File: src/rtl/gpio_mmio_bank_if.sv
// Data-memory side bus of the GPIO register bank: chip select, word address,
// byte enables, write data, write strobe and registered read data.
interface gpio_mmio_bank_if;
  // Access semantics: no valid/ready pair and no back-pressure. With cs=1 the bank
  // accepts a write (wren=1) or a read (wren=0) on every rising edge. A read's q is
  // valid one cycle later and then holds until the next read.
  logic        cs;
  logic [5:0]  address;
  logic [3:0]  byteena;
  logic [31:0] data;
  logic        wren;
  logic [31:0] q;

  modport master (output cs, address, byteena, data, wren, input q);
  modport slave  (input cs, address, byteena, data, wren, output q);
endinterface

File: src/rtl/gpio_mmio_bank.sv
// Memory-mapped GPIO bank: N_OUT output registers, N_IN synchronised input channels,
// change-capture STATUS (W1C), MASK and irq. Optional debounce with GPIO_DEBOUNCE_EN.
module gpio_mmio_bank #(
  parameter int N_OUT           = 7,
  parameter int OUT_W           = 10,
  parameter int N_IN            = 5,
  parameter int IN_W            = 10,
  parameter int DEBOUNCE_CYCLES = 1000
) (
  input  logic                    clock,
  input  logic                    reset_n,
  gpio_mmio_bank_if.slave         bus,
  input  logic [N_IN*IN_W-1:0]    io_input_bus,
  output logic [N_OUT*OUT_W-1:0]  io_output_bus,
  output logic                    irq
);

  localparam logic [5:0] ADDR_STATUS = 6'h20;
  localparam logic [5:0] ADDR_MASK   = 6'h21;

  if (N_OUT < 1 || N_OUT > 16 || OUT_W < 1 || OUT_W > 32 ||
      N_IN < 1 || N_IN > 16 || IN_W < 1 || IN_W > 32 || DEBOUNCE_CYCLES < 1) begin : g_bad_params
    $error("gpio_mmio_bank: parameter out of range");
  end

  logic [OUT_W-1:0]       out_reg [N_OUT];
  logic [N_IN*IN_W-1:0]   sync1;
  logic [N_IN*IN_W-1:0]   sync2;
  logic [N_IN*IN_W-1:0]   cond;
  logic [N_IN*IN_W-1:0]   cond_d;
  logic [N_IN-1:0]        status;
  logic [N_IN-1:0]        mask;
  logic [N_IN-1:0]        status_set;
  logic [N_IN-1:0]        status_clr;
  logic [N_IN-1:0]        status_nxt;
  logic [N_IN-1:0]        mask_nxt;
  logic [N_IN-1:0]        lane_mask;
  logic [31:0]            rdata;
  logic                   wr;

  function automatic logic [31:0] merge_be(input logic [31:0] cur,
                                           input logic [31:0] wdata,
                                           input logic [3:0]  be);
    logic [31:0] r;
    r = cur;
    for (int k = 0; k < 4; k++) begin
      if (be[k]) r[8*k +: 8] = wdata[8*k +: 8];
    end
    return r;
  endfunction

  assign wr  = bus.cs & bus.wren;
  assign irq = |(status & mask);

  always_comb begin
    io_output_bus = '0;
    for (int i = 0; i < N_OUT; i++) begin
      io_output_bus[i*OUT_W +: OUT_W] = out_reg[i];
    end
  end

  // STATUS/MASK bits live in byte lane (bit / 8) for byte-enable gating.
  always_comb begin
    lane_mask = '0;
    for (int i = 0; i < N_IN; i++) begin
      lane_mask[i] = bus.byteena[i >> 3];
    end
  end

  always_comb begin
    status_set = '0;
    for (int i = 0; i < N_IN; i++) begin
      status_set[i] = (cond[i*IN_W +: IN_W] != cond_d[i*IN_W +: IN_W]);
    end
    status_clr = '0;
    if (wr && bus.address == ADDR_STATUS) status_clr = bus.data[N_IN-1:0] & lane_mask;
    // Set is applied after clear so a same-cycle change keeps the bit high.
    status_nxt = (status & ~status_clr) | status_set;
    mask_nxt   = (mask & ~lane_mask) | (bus.data[N_IN-1:0] & lane_mask);
  end

  always_comb begin
    rdata = '0;
    for (int i = 0; i < N_OUT; i++) begin
      if (bus.address == 6'(i)) rdata = 32'(out_reg[i]);
    end
    for (int i = 0; i < N_IN; i++) begin
      if (bus.address == 6'(16 + i)) rdata = 32'(cond[i*IN_W +: IN_W]);
    end
    if (bus.address == ADDR_STATUS) rdata = 32'(status);
    if (bus.address == ADDR_MASK)   rdata = 32'(mask);
  end

  always_ff @(posedge clock) begin
    if (!reset_n) begin
      for (int i = 0; i < N_OUT; i++) out_reg[i] <= '0;
      sync1  <= '0;
      sync2  <= '0;
      cond_d <= '0;
      status <= '0;
      mask   <= '0;
      bus.q  <= '0;
    end else begin
      sync1  <= io_input_bus;
      sync2  <= sync1;
      cond_d <= cond;
      status <= status_nxt;
      for (int i = 0; i < N_OUT; i++) begin
        if (wr && bus.address == 6'(i))
          out_reg[i] <= OUT_W'(merge_be(32'(out_reg[i]), bus.data, bus.byteena));
      end
      if (wr && bus.address == ADDR_MASK) mask <= mask_nxt;
      if (bus.cs && !bus.wren) bus.q <= rdata;
    end
  end

`ifdef GPIO_DEBOUNCE_EN
  localparam int CNT_W = $clog2(DEBOUNCE_CYCLES + 1);

  logic [CNT_W-1:0] deb_cnt [N_IN];

  // The conditioned value follows the synchroniser only after DEBOUNCE_CYCLES
  // consecutive cycles of disagreement; any agreement restarts the count.
  always_ff @(posedge clock) begin
    if (!reset_n) begin
      cond <= '0;
      for (int i = 0; i < N_IN; i++) deb_cnt[i] <= '0;
    end else begin
      for (int i = 0; i < N_IN; i++) begin
        if (sync2[i*IN_W +: IN_W] == cond[i*IN_W +: IN_W]) begin
          deb_cnt[i] <= '0;
        end else if (deb_cnt[i] == CNT_W'(DEBOUNCE_CYCLES - 1)) begin
          cond[i*IN_W +: IN_W] <= sync2[i*IN_W +: IN_W];
          deb_cnt[i]           <= '0;
        end else if (deb_cnt[i] != CNT_W'(DEBOUNCE_CYCLES)) begin
          deb_cnt[i] <= deb_cnt[i] + CNT_W'(1);
        end
      end
    end
  end
`else
  assign cond = sync2;
`endif

endmodule

File: src/flat_wrapper.sv
// flat-port wrapper written by rule: the top's interface ports become plain ports
module gpio_mmio_bank_flat 
#(
  parameter int N_OUT           = 7,
  parameter int OUT_W           = 10,
  parameter int N_IN            = 5,
  parameter int IN_W            = 10,
  parameter int DEBOUNCE_CYCLES = 1000
)
  (clock, reset_n, io_input_bus, io_output_bus, irq, bus_cs, bus_address, bus_byteena, bus_data, bus_wren, bus_q);
  gpio_mmio_bank_if bus_i ();
  input  logic clock;
  input  logic reset_n;
  input  logic [N_IN*IN_W-1:0] io_input_bus;
  output logic [N_OUT*OUT_W-1:0] io_output_bus;
  output logic irq;
  input wire logic [$bits(bus_i.cs)-1:0] bus_cs;
  input wire logic [$bits(bus_i.address)-1:0] bus_address;
  input wire logic [$bits(bus_i.byteena)-1:0] bus_byteena;
  input wire logic [$bits(bus_i.data)-1:0] bus_data;
  input wire logic [$bits(bus_i.wren)-1:0] bus_wren;
  output wire logic [$bits(bus_i.q)-1:0] bus_q;
  assign bus_i.cs = bus_cs;
  assign bus_i.address = bus_address;
  assign bus_i.byteena = bus_byteena;
  assign bus_i.data = bus_data;
  assign bus_i.wren = bus_wren;
  assign bus_q = bus_i.q;
  gpio_mmio_bank #(.N_OUT(N_OUT), .OUT_W(OUT_W), .N_IN(N_IN), .IN_W(IN_W), .DEBOUNCE_CYCLES(DEBOUNCE_CYCLES)) u_core (.clock(clock), .reset_n(reset_n), .bus(bus_i), .io_input_bus(io_input_bus), .io_output_bus(io_output_bus), .irq(irq));
endmodule
File: config.mk
export PLATFORM = ihp-sg13g2
export DESIGN_NAME = gpio_mmio_bank_flat
export DESIGN_NICKNAME = d
export VERILOG_FILES = /design/src/rtl/gpio_mmio_bank_if.sv /design/src/rtl/gpio_mmio_bank.sv /design/src/flat_wrapper.sv
export SDC_FILE = /design/constraint.sdc
export NUM_CORES = 1
export LEC_CHECK = 0
export ABC_AREA = 1
export BUFFER_PORTS_ARGS = -buffer_cell sg13g2_buf_2
export CAP_MARGIN = 0
export CORE_UTILIZATION = 51
export CTS_CLUSTER_SIZE = 4
export DETAILED_ROUTE_END_ITERATION = 8
export GPL_TIMING_DRIVEN = 0
export PLACE_DENSITY = 0.75
export SLEW_MARGIN = 15
export SYNTH_ARGS = -nofsm -noshare
export SYNTH_HDL_FRONTEND = slang
export SYNTH_SLANG_ARGS = --single-unit
File: constraint.sdc
create_clock -name clock -period 1.7 [get_ports clock]
set_input_delay 0.34 -clock clock [delete_from_list [all_inputs] [get_ports clock]]
set_output_delay 0.34 -clock clock [all_outputs]
set_load 0.01 [all_outputs]
; Yosys cells after proc, flatten, opt, wreduce, memory -nomap -nowiden
; Memories as Yosys holds them, arrays and structs flattened.
; Cells that the tools add are included.
[totals]
mem_count = 1
register_bits = 192
ram_bits = 70
inputBits = 96
word_cells = 140
out_inout_bits = 103
[op_classes]
n_eq_ne = 18
reduce_logical = 13
bitwise = 16
n_mux = 86
[mem_list]
columns = memory, depth, word_bits, read_ports, rd_ports_with_merged_regs, write_ports, line
row1 = u_core.out_reg, 7, 10, 7, 0, 7, gpio_mmio_bank.sv:26  ; logic [OUT_W-1:0] out_reg [N_OUT];
[op_table]
columns = operator, count
row1 = 10-bit two-way mux, 21
row2 = 8-bit two-way mux, 21
row3 = 10-bit inequality test, 5
row4 = 2-bit two-way mux, 21
row5 = "6-bit by 5-bit equality test with 1-bit output, second input constant", 5
row6 = 1-bit two-way mux, 22
row7 = 5-bit AND, 4
row8 = "6-bit by 3-bit equality test with 1-bit output, second input constant", 3
row9 = "6-bit by 2-bit equality test with 1-bit output, second input constant", 2
row10 = "6-bit equality test, second input constant", 2
row11 = 1-bit logical AND, 10
row12 = 5-bit inverter, 2
row13 = 5-bit bitwise OR, 2
row14 = 1-bit bitwise OR, 7
row15 = "6-bit by 1-bit equality test with 1-bit output, second input constant", 1
row16 = 6-bit zero test, 1
row17 = 5-bit two-way mux, 1
row18 = 5-bit OR reduction, 1
row19 = 1-bit AND, 1
row20 = 1-bit zero test, 1

; Depth between registers and ports, before layout
; Gate-level depths: netlist of run 1.
[depth]
word_depth = 15
depth_mapped = 12
mapped_depth_nobuf = 10

; Least setup slack after synthesis of run 1
; Ideal clock, no wire load.
[synth_timing]
path_type = input-to-reg
start = input port bus_address[1]
end = memory u_core.out_reg[1][5] (netlist: u_core.out_reg[0][15])
arrival_time_ns = 1.135
path_buffers = 4
stages = 11
setup_ns = 0.126
t_required_ns = 1.574
setup_slack_ns = 0.439
path_cell_list = buf_8 > nor2_1 > buf_4 > nand2_2 > buf_4 > nor2_2 > a21oi_1 > inv_4 > buf_8 > nand3_1 > o21ai_1
[synth_rtl]
columns = element, line
row1 = start: declaration, flat_wrapper.sv:18  ; input wire logic [$bits(bus_i.address)-1:0] bus_address;
row2 = end: declaration, gpio_mmio_bank.sv:26

==> results.toml, run 1 <==
[synth]
synth_top_area_cell = "dfrbpq_1"
ys_warn_count = 2
ys_ff_latch = 240
syn_inst = 1344
syn_area_um2 = 20500
ys_top_cells_by_area = "dfrbpq_1 (57%), nand2_1 (11%), inv_1 (6.6%)"
synth.avg_cell_area_um2 = 15.26
synth_most_common_cell = "nand2_1"
ys_top_cells_by_count = "nand2_1 (297), inv_1 (247), dfrbpq_1 (240)"
seq_area_frac_synth_pct = 57.34
synth_top_area_share_pct = 57.34
synth_flop_cell = "dfrbpq_1"
ys_types = 29

[grt]
grt_use_metal2_pct = 27.92
grt_use_total_pct = 11.13
grt_pass1_wl_mm = 69.26
grt_pass1_vias = 9500
overflow = 0
top_usage_layer = "Metal2"
grt_max_degree = 17
antenna_found_initial = 0
grt_use_metal4_pct = 0.8466
grtUsagemetal3_pct = 16.93

[power_and_ir_drop]
power.total_mw = 17.64
ir_drop_mv = 11.21
power.density_nw_per_um2 = 637.3
leakagePower_nw = 919.6

[floorplanning]
taps = 0
pin_count = 199
core_area_um2 = 39340
design.die.area_um2 = 55470
rows = 52
die-height_um = 235.5
die_w_um = 235.5
start_util_pct = 52.12

[timing]
setup_viol = 0
timing.final.crit_share_pct = 92.72
hold_viol_final = 0
slew_viol_final = 0
timing.final.crit_period_ns = 1.576
holdWs_ns = 0.1028
worst-slew-pin-transition_ns = 0.3501
fmax_ghz = 0.6344
slew_headroom_pct = 86.04
fin_ws_ns = 0.1238
finClkSkew_ns = 0.005724
tns_ns = 0
rsz0062_at_grt = "false"
drv_fanout = 1

[worst_setup_path]
crit_required_ns = 1.95
reg2reg_depth = 6
cp-start-kind = "input pin"
endpoint_kind = "register"
r2r-start = "u_core.cond[49]$_SDFF_PN0_"
crit_type = "in -> reg"
crit_arrival_ns = 1.83
worst-path-max-fanout = 8
cp-startpoint = "bus_address[0]"

[clock_network]
cts_sinks = 240
clockBufferDepth = 3
numCtsBuffers = 77
cts_tree = "built"
ctsRootBufferMaster = "buf_8"
hold_buffers = 0
clock_latency_ns = 0.39
htreeDepth = 4
path_clk_slew_ns = 0.02

[status]
status = "finished with violations"
violations = "max-fanout violations"

[hold_path]
hp-class = "in -> reg"
hp-start = "io_input_bus[10]"
holdPathStages = 3

[route]
wl_per_cell_um = 24.78
first_iter_violations = 708
drc = 0
drtPass1Iterations = 5
finalWirelength_mm = 46.47
num_vias = 9631
vias_per_cell = 5.137
final_antenna_net_count = 0

[finish]
diodes = 0
syn2layout_area_growth_pct = 34.97
layout-drive-gt1-share_pct = 15.04
largest_reg_flops = 70
nets = 1969

[place]
io_buffers = 139
post-place-ws_ns = -0.3197
gp_congestion = 0.5531
hpwl_mm = 35.72

[job]
max_cap_violations = 0
## cells by family (layout without fill, tap and decap cells)
group / after synthesis / in the layout / share of synthesized area, %
buffers and inverters: 340 / 611 / 10.80
XOR/XNOR: 43 / 43 / 3.044
other: 2 / 262 / 0.07079
AND/OR/NAND/NOR: 603 / 603 / 23.37
flip-flops: 240 / 240 / 57.34
AO/OA/AOI/OAI: 116 / 116 / 5.380
## cell type report
type	count	area, um^2
sequential	240	11760
fill	1853	11670
multi-input combinational	762	6519
clock buffer	81	3652
tie	262	1901
timing repair buffer	190	1631
inverter	254	1406
buffer	86	807.4
## power by group
part | switching (mW) | internal, mW
Combinational | 0.371 | 0.193
Clock | 2.33 | 6.85
Sequential | 0.0611 | 7.83
Total | 2.77 | 14.9
## critical path: stages
cell	delay, ns
buf_2	0.08
inv_1	0.04
nor2_1	0.06
buf_4	0.10
buf_1	0.18
nand2_2	0.08
buf_4	0.08
buf_1	0.15
nor2_2	0.09
a21oi_1	0.11
inv_4	0.07
buf_8	0.08
buf_1	0.17
nand3_1	0.12
o21ai_1	0.06
## worst paths after layout
path,to,slack [ns]
setup reg to reg,u_core.status[4]$_SDFF_PN0_,0.78
hold / removal,u_core.sync1[10]$_SDFF_PN0_,0.10
hold reg to reg,u_core.cond[29]$_SDFF_PN0_,0.25
setup / recovery,u_core.out_reg[0][15]$_SDFFCE_PN0P_,0.12
## cells in the final DEF, fill, tap and decap left out, drive strengths merged, types with 17 or more instances in the layout
cell type  synthesis  layout
nor2             121     121
a21oi             29      29
o21ai             79      79
nor2b             23      23
nand2            302     302
nor3              63      63
xnor2             26      26
nand3             80      80
tielo              1      22
buf               86     357
tiehi              1     240
dfrbpq           240     240
xor2              17      17
inv              254     254
## through the flow
stage	std cells	area [um^2]	utilization (%)
floorplan	1604	22390	-
detailed placement	1792	24010	61.02
finish	1875	27680	70.34
global placement	1743	23650	60.12
global route	1875	27680	70.34
CTS	1873	27660	70.31
## per-layer routing
layer | part of all wire (%) | wire length (um) | up-vias
Metal1 | - | - | 5054
Metal2 | 51 | 23510 | 4186
Metal3 | 42 | 19530 | 385
Metal4 | 7.3 | 3380 | 6
Metal5 | 0.10 | 48 | -
## what timing repair did
| item | 4_1_cts | 5_1_grt |
|---|---|---|
| hold endpoints to repair | 0 | 0 |
| resized for setup | 0 | 0 |
| endpoints found under the setup margin | 0 | 5 |
| setup buffers | 0 | 1 |
Power figures use the tool's default switching activity.
==> run 2, diff against run 1 <==
Settings changed: PLACE_DENSITY 0.75 to 0.74, SETUP_SLACK_MARGIN set to 0.2.
==> run 2 against run 1 <==
  * The flow still finishes with violations (max-fanout violations)
  * First-iteration DRC count grew 21%
  * Global-route usage grew 0.068 points
  * Fmax grew 9.6%
  * Count of clock-buffer cells in the layout is the same
  * Die area is the same
  * Combinational power grew 2%
  * Sequential cell count is the same
  * Core utilization grew 0.17 points
  * Critical path depth shrank 3
  * Clock power is essentially flat
  * Cell count grew 0.32%
  * Sequential power is essentially flat
  * Critical path type unchanged
==> results.toml, run 2 (same netlist as run 1, synthesis figures left out) <==
[grt]
antenna_found_initial = 0
grt_pass1_vias = 9453
grt_pass1_wl_mm = 69.61
overflow = 0
grt_use_total_pct = 11.20
grt_max_degree = 17

[timing]
slew_viol_final = 0
rsz0062_at_grt = "false"
setup_viol = 0
timing.final.crit_share_pct = 84.62
timing.final.crit_period_ns = 1.439
slew_headroom_pct = 86.73
fmax_ghz = 0.6951
hold_viol_final = 0
drv_fanout = 1
finClkSkew_ns = 0.006540
worst-slew-pin-transition_ns = 0.3328

[worst_setup_path]
worst-path-max-fanout = 8
crit_type = "in -> reg"
rrSetupSlack_ns = 0.73
r2r-start = "u_core.cond[12]$_SDFF_PN0_"
cp-start-kind = "input pin"
endpoint_kind = "register"
crit_required_ns = 1.95
crit_arrival_ns = 1.69
reg2reg_to = "u_core.status[1]$_SDFF_PN0_"
reg2reg_depth = 6

[finish]
finalNonFillerCells = 1881
fillers = 1828
mostFrequentLayoutCell = "nand2_1"
layout-drive-gt1-share_pct = 15.52
syn2layout_area_growth_pct = 35.30
final_cell_mix = "nand2_1 (297), inv_1 (247), tiehi (240)"
diodes = 0
largest_reg_flops = 70
nets = 1975

[route]
drc = 0
drtPass1Iterations = 4
finalWirelength_mm = 47.10
wl_per_cell_um = 25.04
vias_per_cell = 5.153
num_vias = 9692
final_antenna_net_count = 0
first_iter_violations = 857

[clock_network]
numCtsBuffers = 77
htreeDepth = 4
hold_buffers = 0
cts_sinks = 240
path_clk_slew_ns = 0.02
ctsRootBufferMaster = "buf_8"
clockBufferDepth = 3
clock_latency_ns = 0.39
cts_tree = "built"

[power_and_ir_drop]
power.total_mw = 17.66
ir_drop_mv = 15.39
leakagePower_nw = 928.1
power.density_nw_per_um2 = 636.7

[floorplanning]
core_area_um2 = 39340
start_util_pct = 52.12
die_w_um = 235.5
design.die.area_um2 = 55470
rows = 52
die-height_um = 235.5
taps = 0
pin_count = 199

[place]
hpwl_mm = 36.25
gp_congestion = 0.5463
dp_cells = 1791
io_buffers = 139

[status]
violations = "max-fanout violations"
status = "finished with violations"

[job]
max_cap_violations = 0

[hold_path]
min_to = "u_core.sync1[13]$_SDFF_PN0_"
hp-class = "in -> reg"
hp-start = "io_input_bus[13]"
holdPathStages = 3
-- run 2: changes by cell type in the layout (fill, tap and decap cells not counted) --
cell and delta:
nor3_1 -1, buf_1 -2, dfrbpq_2 +1, nor3_2 +1, buf_2 +8, dfrbpq_1 -1
-- run 2: metal layers --
metal / wire (um) / vias up / GRT usage [%] / part of all wire [%]
Metal2: 24260 / 4257 / 28.44 / 52
Metal5: 45 / - / 0 / 0.096
Metal4: 3134 / 4 / 0.7760 / 6.7
Metal3: 19660 / 360 / 16.82 / 42
Metal1: - / 5071 / - / -
-- run 2: timing repair --
action,in CTS,in global routing
endpoints found under the setup margin,6,26
setup buffers,1,6
gates cloned,0,0
resized for setup,1,9
pin swaps,1,5
-- run 2: how the worst max path moves through the flow --
stage,to,depth (start not counted),startpoint
2_1_floorplan,u_core.out_reg[0][15]$_SDFFCE_PN0P_,11,bus_address[1]
3_3_place_gp,u_core.bus.q[1]$_SDFFE_PN0P_,11,bus_address[4]
3_5_place_dp,u_core.out_reg[0][15]$_SDFFCE_PN0P_,15,bus_address[0]
4_1_cts,u_core.out_reg[0][35]$_SDFFCE_PN0P_,12,bus_address[5]
5_1_grt,irq,5,u_core.status[1]$_SDFF_PN0_
6_report,u_core.out_reg[0][35]$_SDFFCE_PN0P_,12,bus_address[4]
-- run 2: power by group --
| part | internal, mW | switching [mW] |
|---|---|---|
| registers | 7.83 | 0.0616 |
| logic | 0.196 | 0.377 |
| clock network | 6.85 | 2.35 |
-- run 2: per-stage QoR --
stage / setup TNS (ns) / cell area, um^2 / utilization [%] / setup slack (ns) / hold slack, ns
after detailed placement: -5.387 / 24000 / 61.00 / -0.3462 / 0.2452
final: 0 / 27740 / 70.51 / 0.2614 / 0.1036
after global placement: 0 / 23650 / 60.12 / 0.1065 / 0.2448
after CTS: 0 / 27660 / 70.31 / 0.2076 / 0.07801
after floorplan: 0 / 22390 / - / 0.4388 / 0.2412
after global routing: 0 / 27740 / 70.51 / 0.2117 / 0.07364
-- run 2: area by class of cell --
cell class,count,area (um^2),share of cell area (%)
Inverter,254,1406,5.069
Tie cell,262,1901,6.854
Buffer,86,807.4,2.910
Multi-Input combinational cell,762,6526,23.53
Timing Repair Buffer,196,1689,6.089
Clock buffer,81,3652,13.17
Sequential cell,240,11760,42.39
-- run 2: critical path, cell delays in order --
cell,delay (ns)
buf_2,0.07
nor2_2,0.10
buf_8,0.10
buf_2,0.12
nand3_1,0.10
buf_2,0.13
o21ai_1,0.14
buf_2,0.17
buf_8,0.09
buf_1,0.15
nand3_1,0.11
o21ai_1,0.06
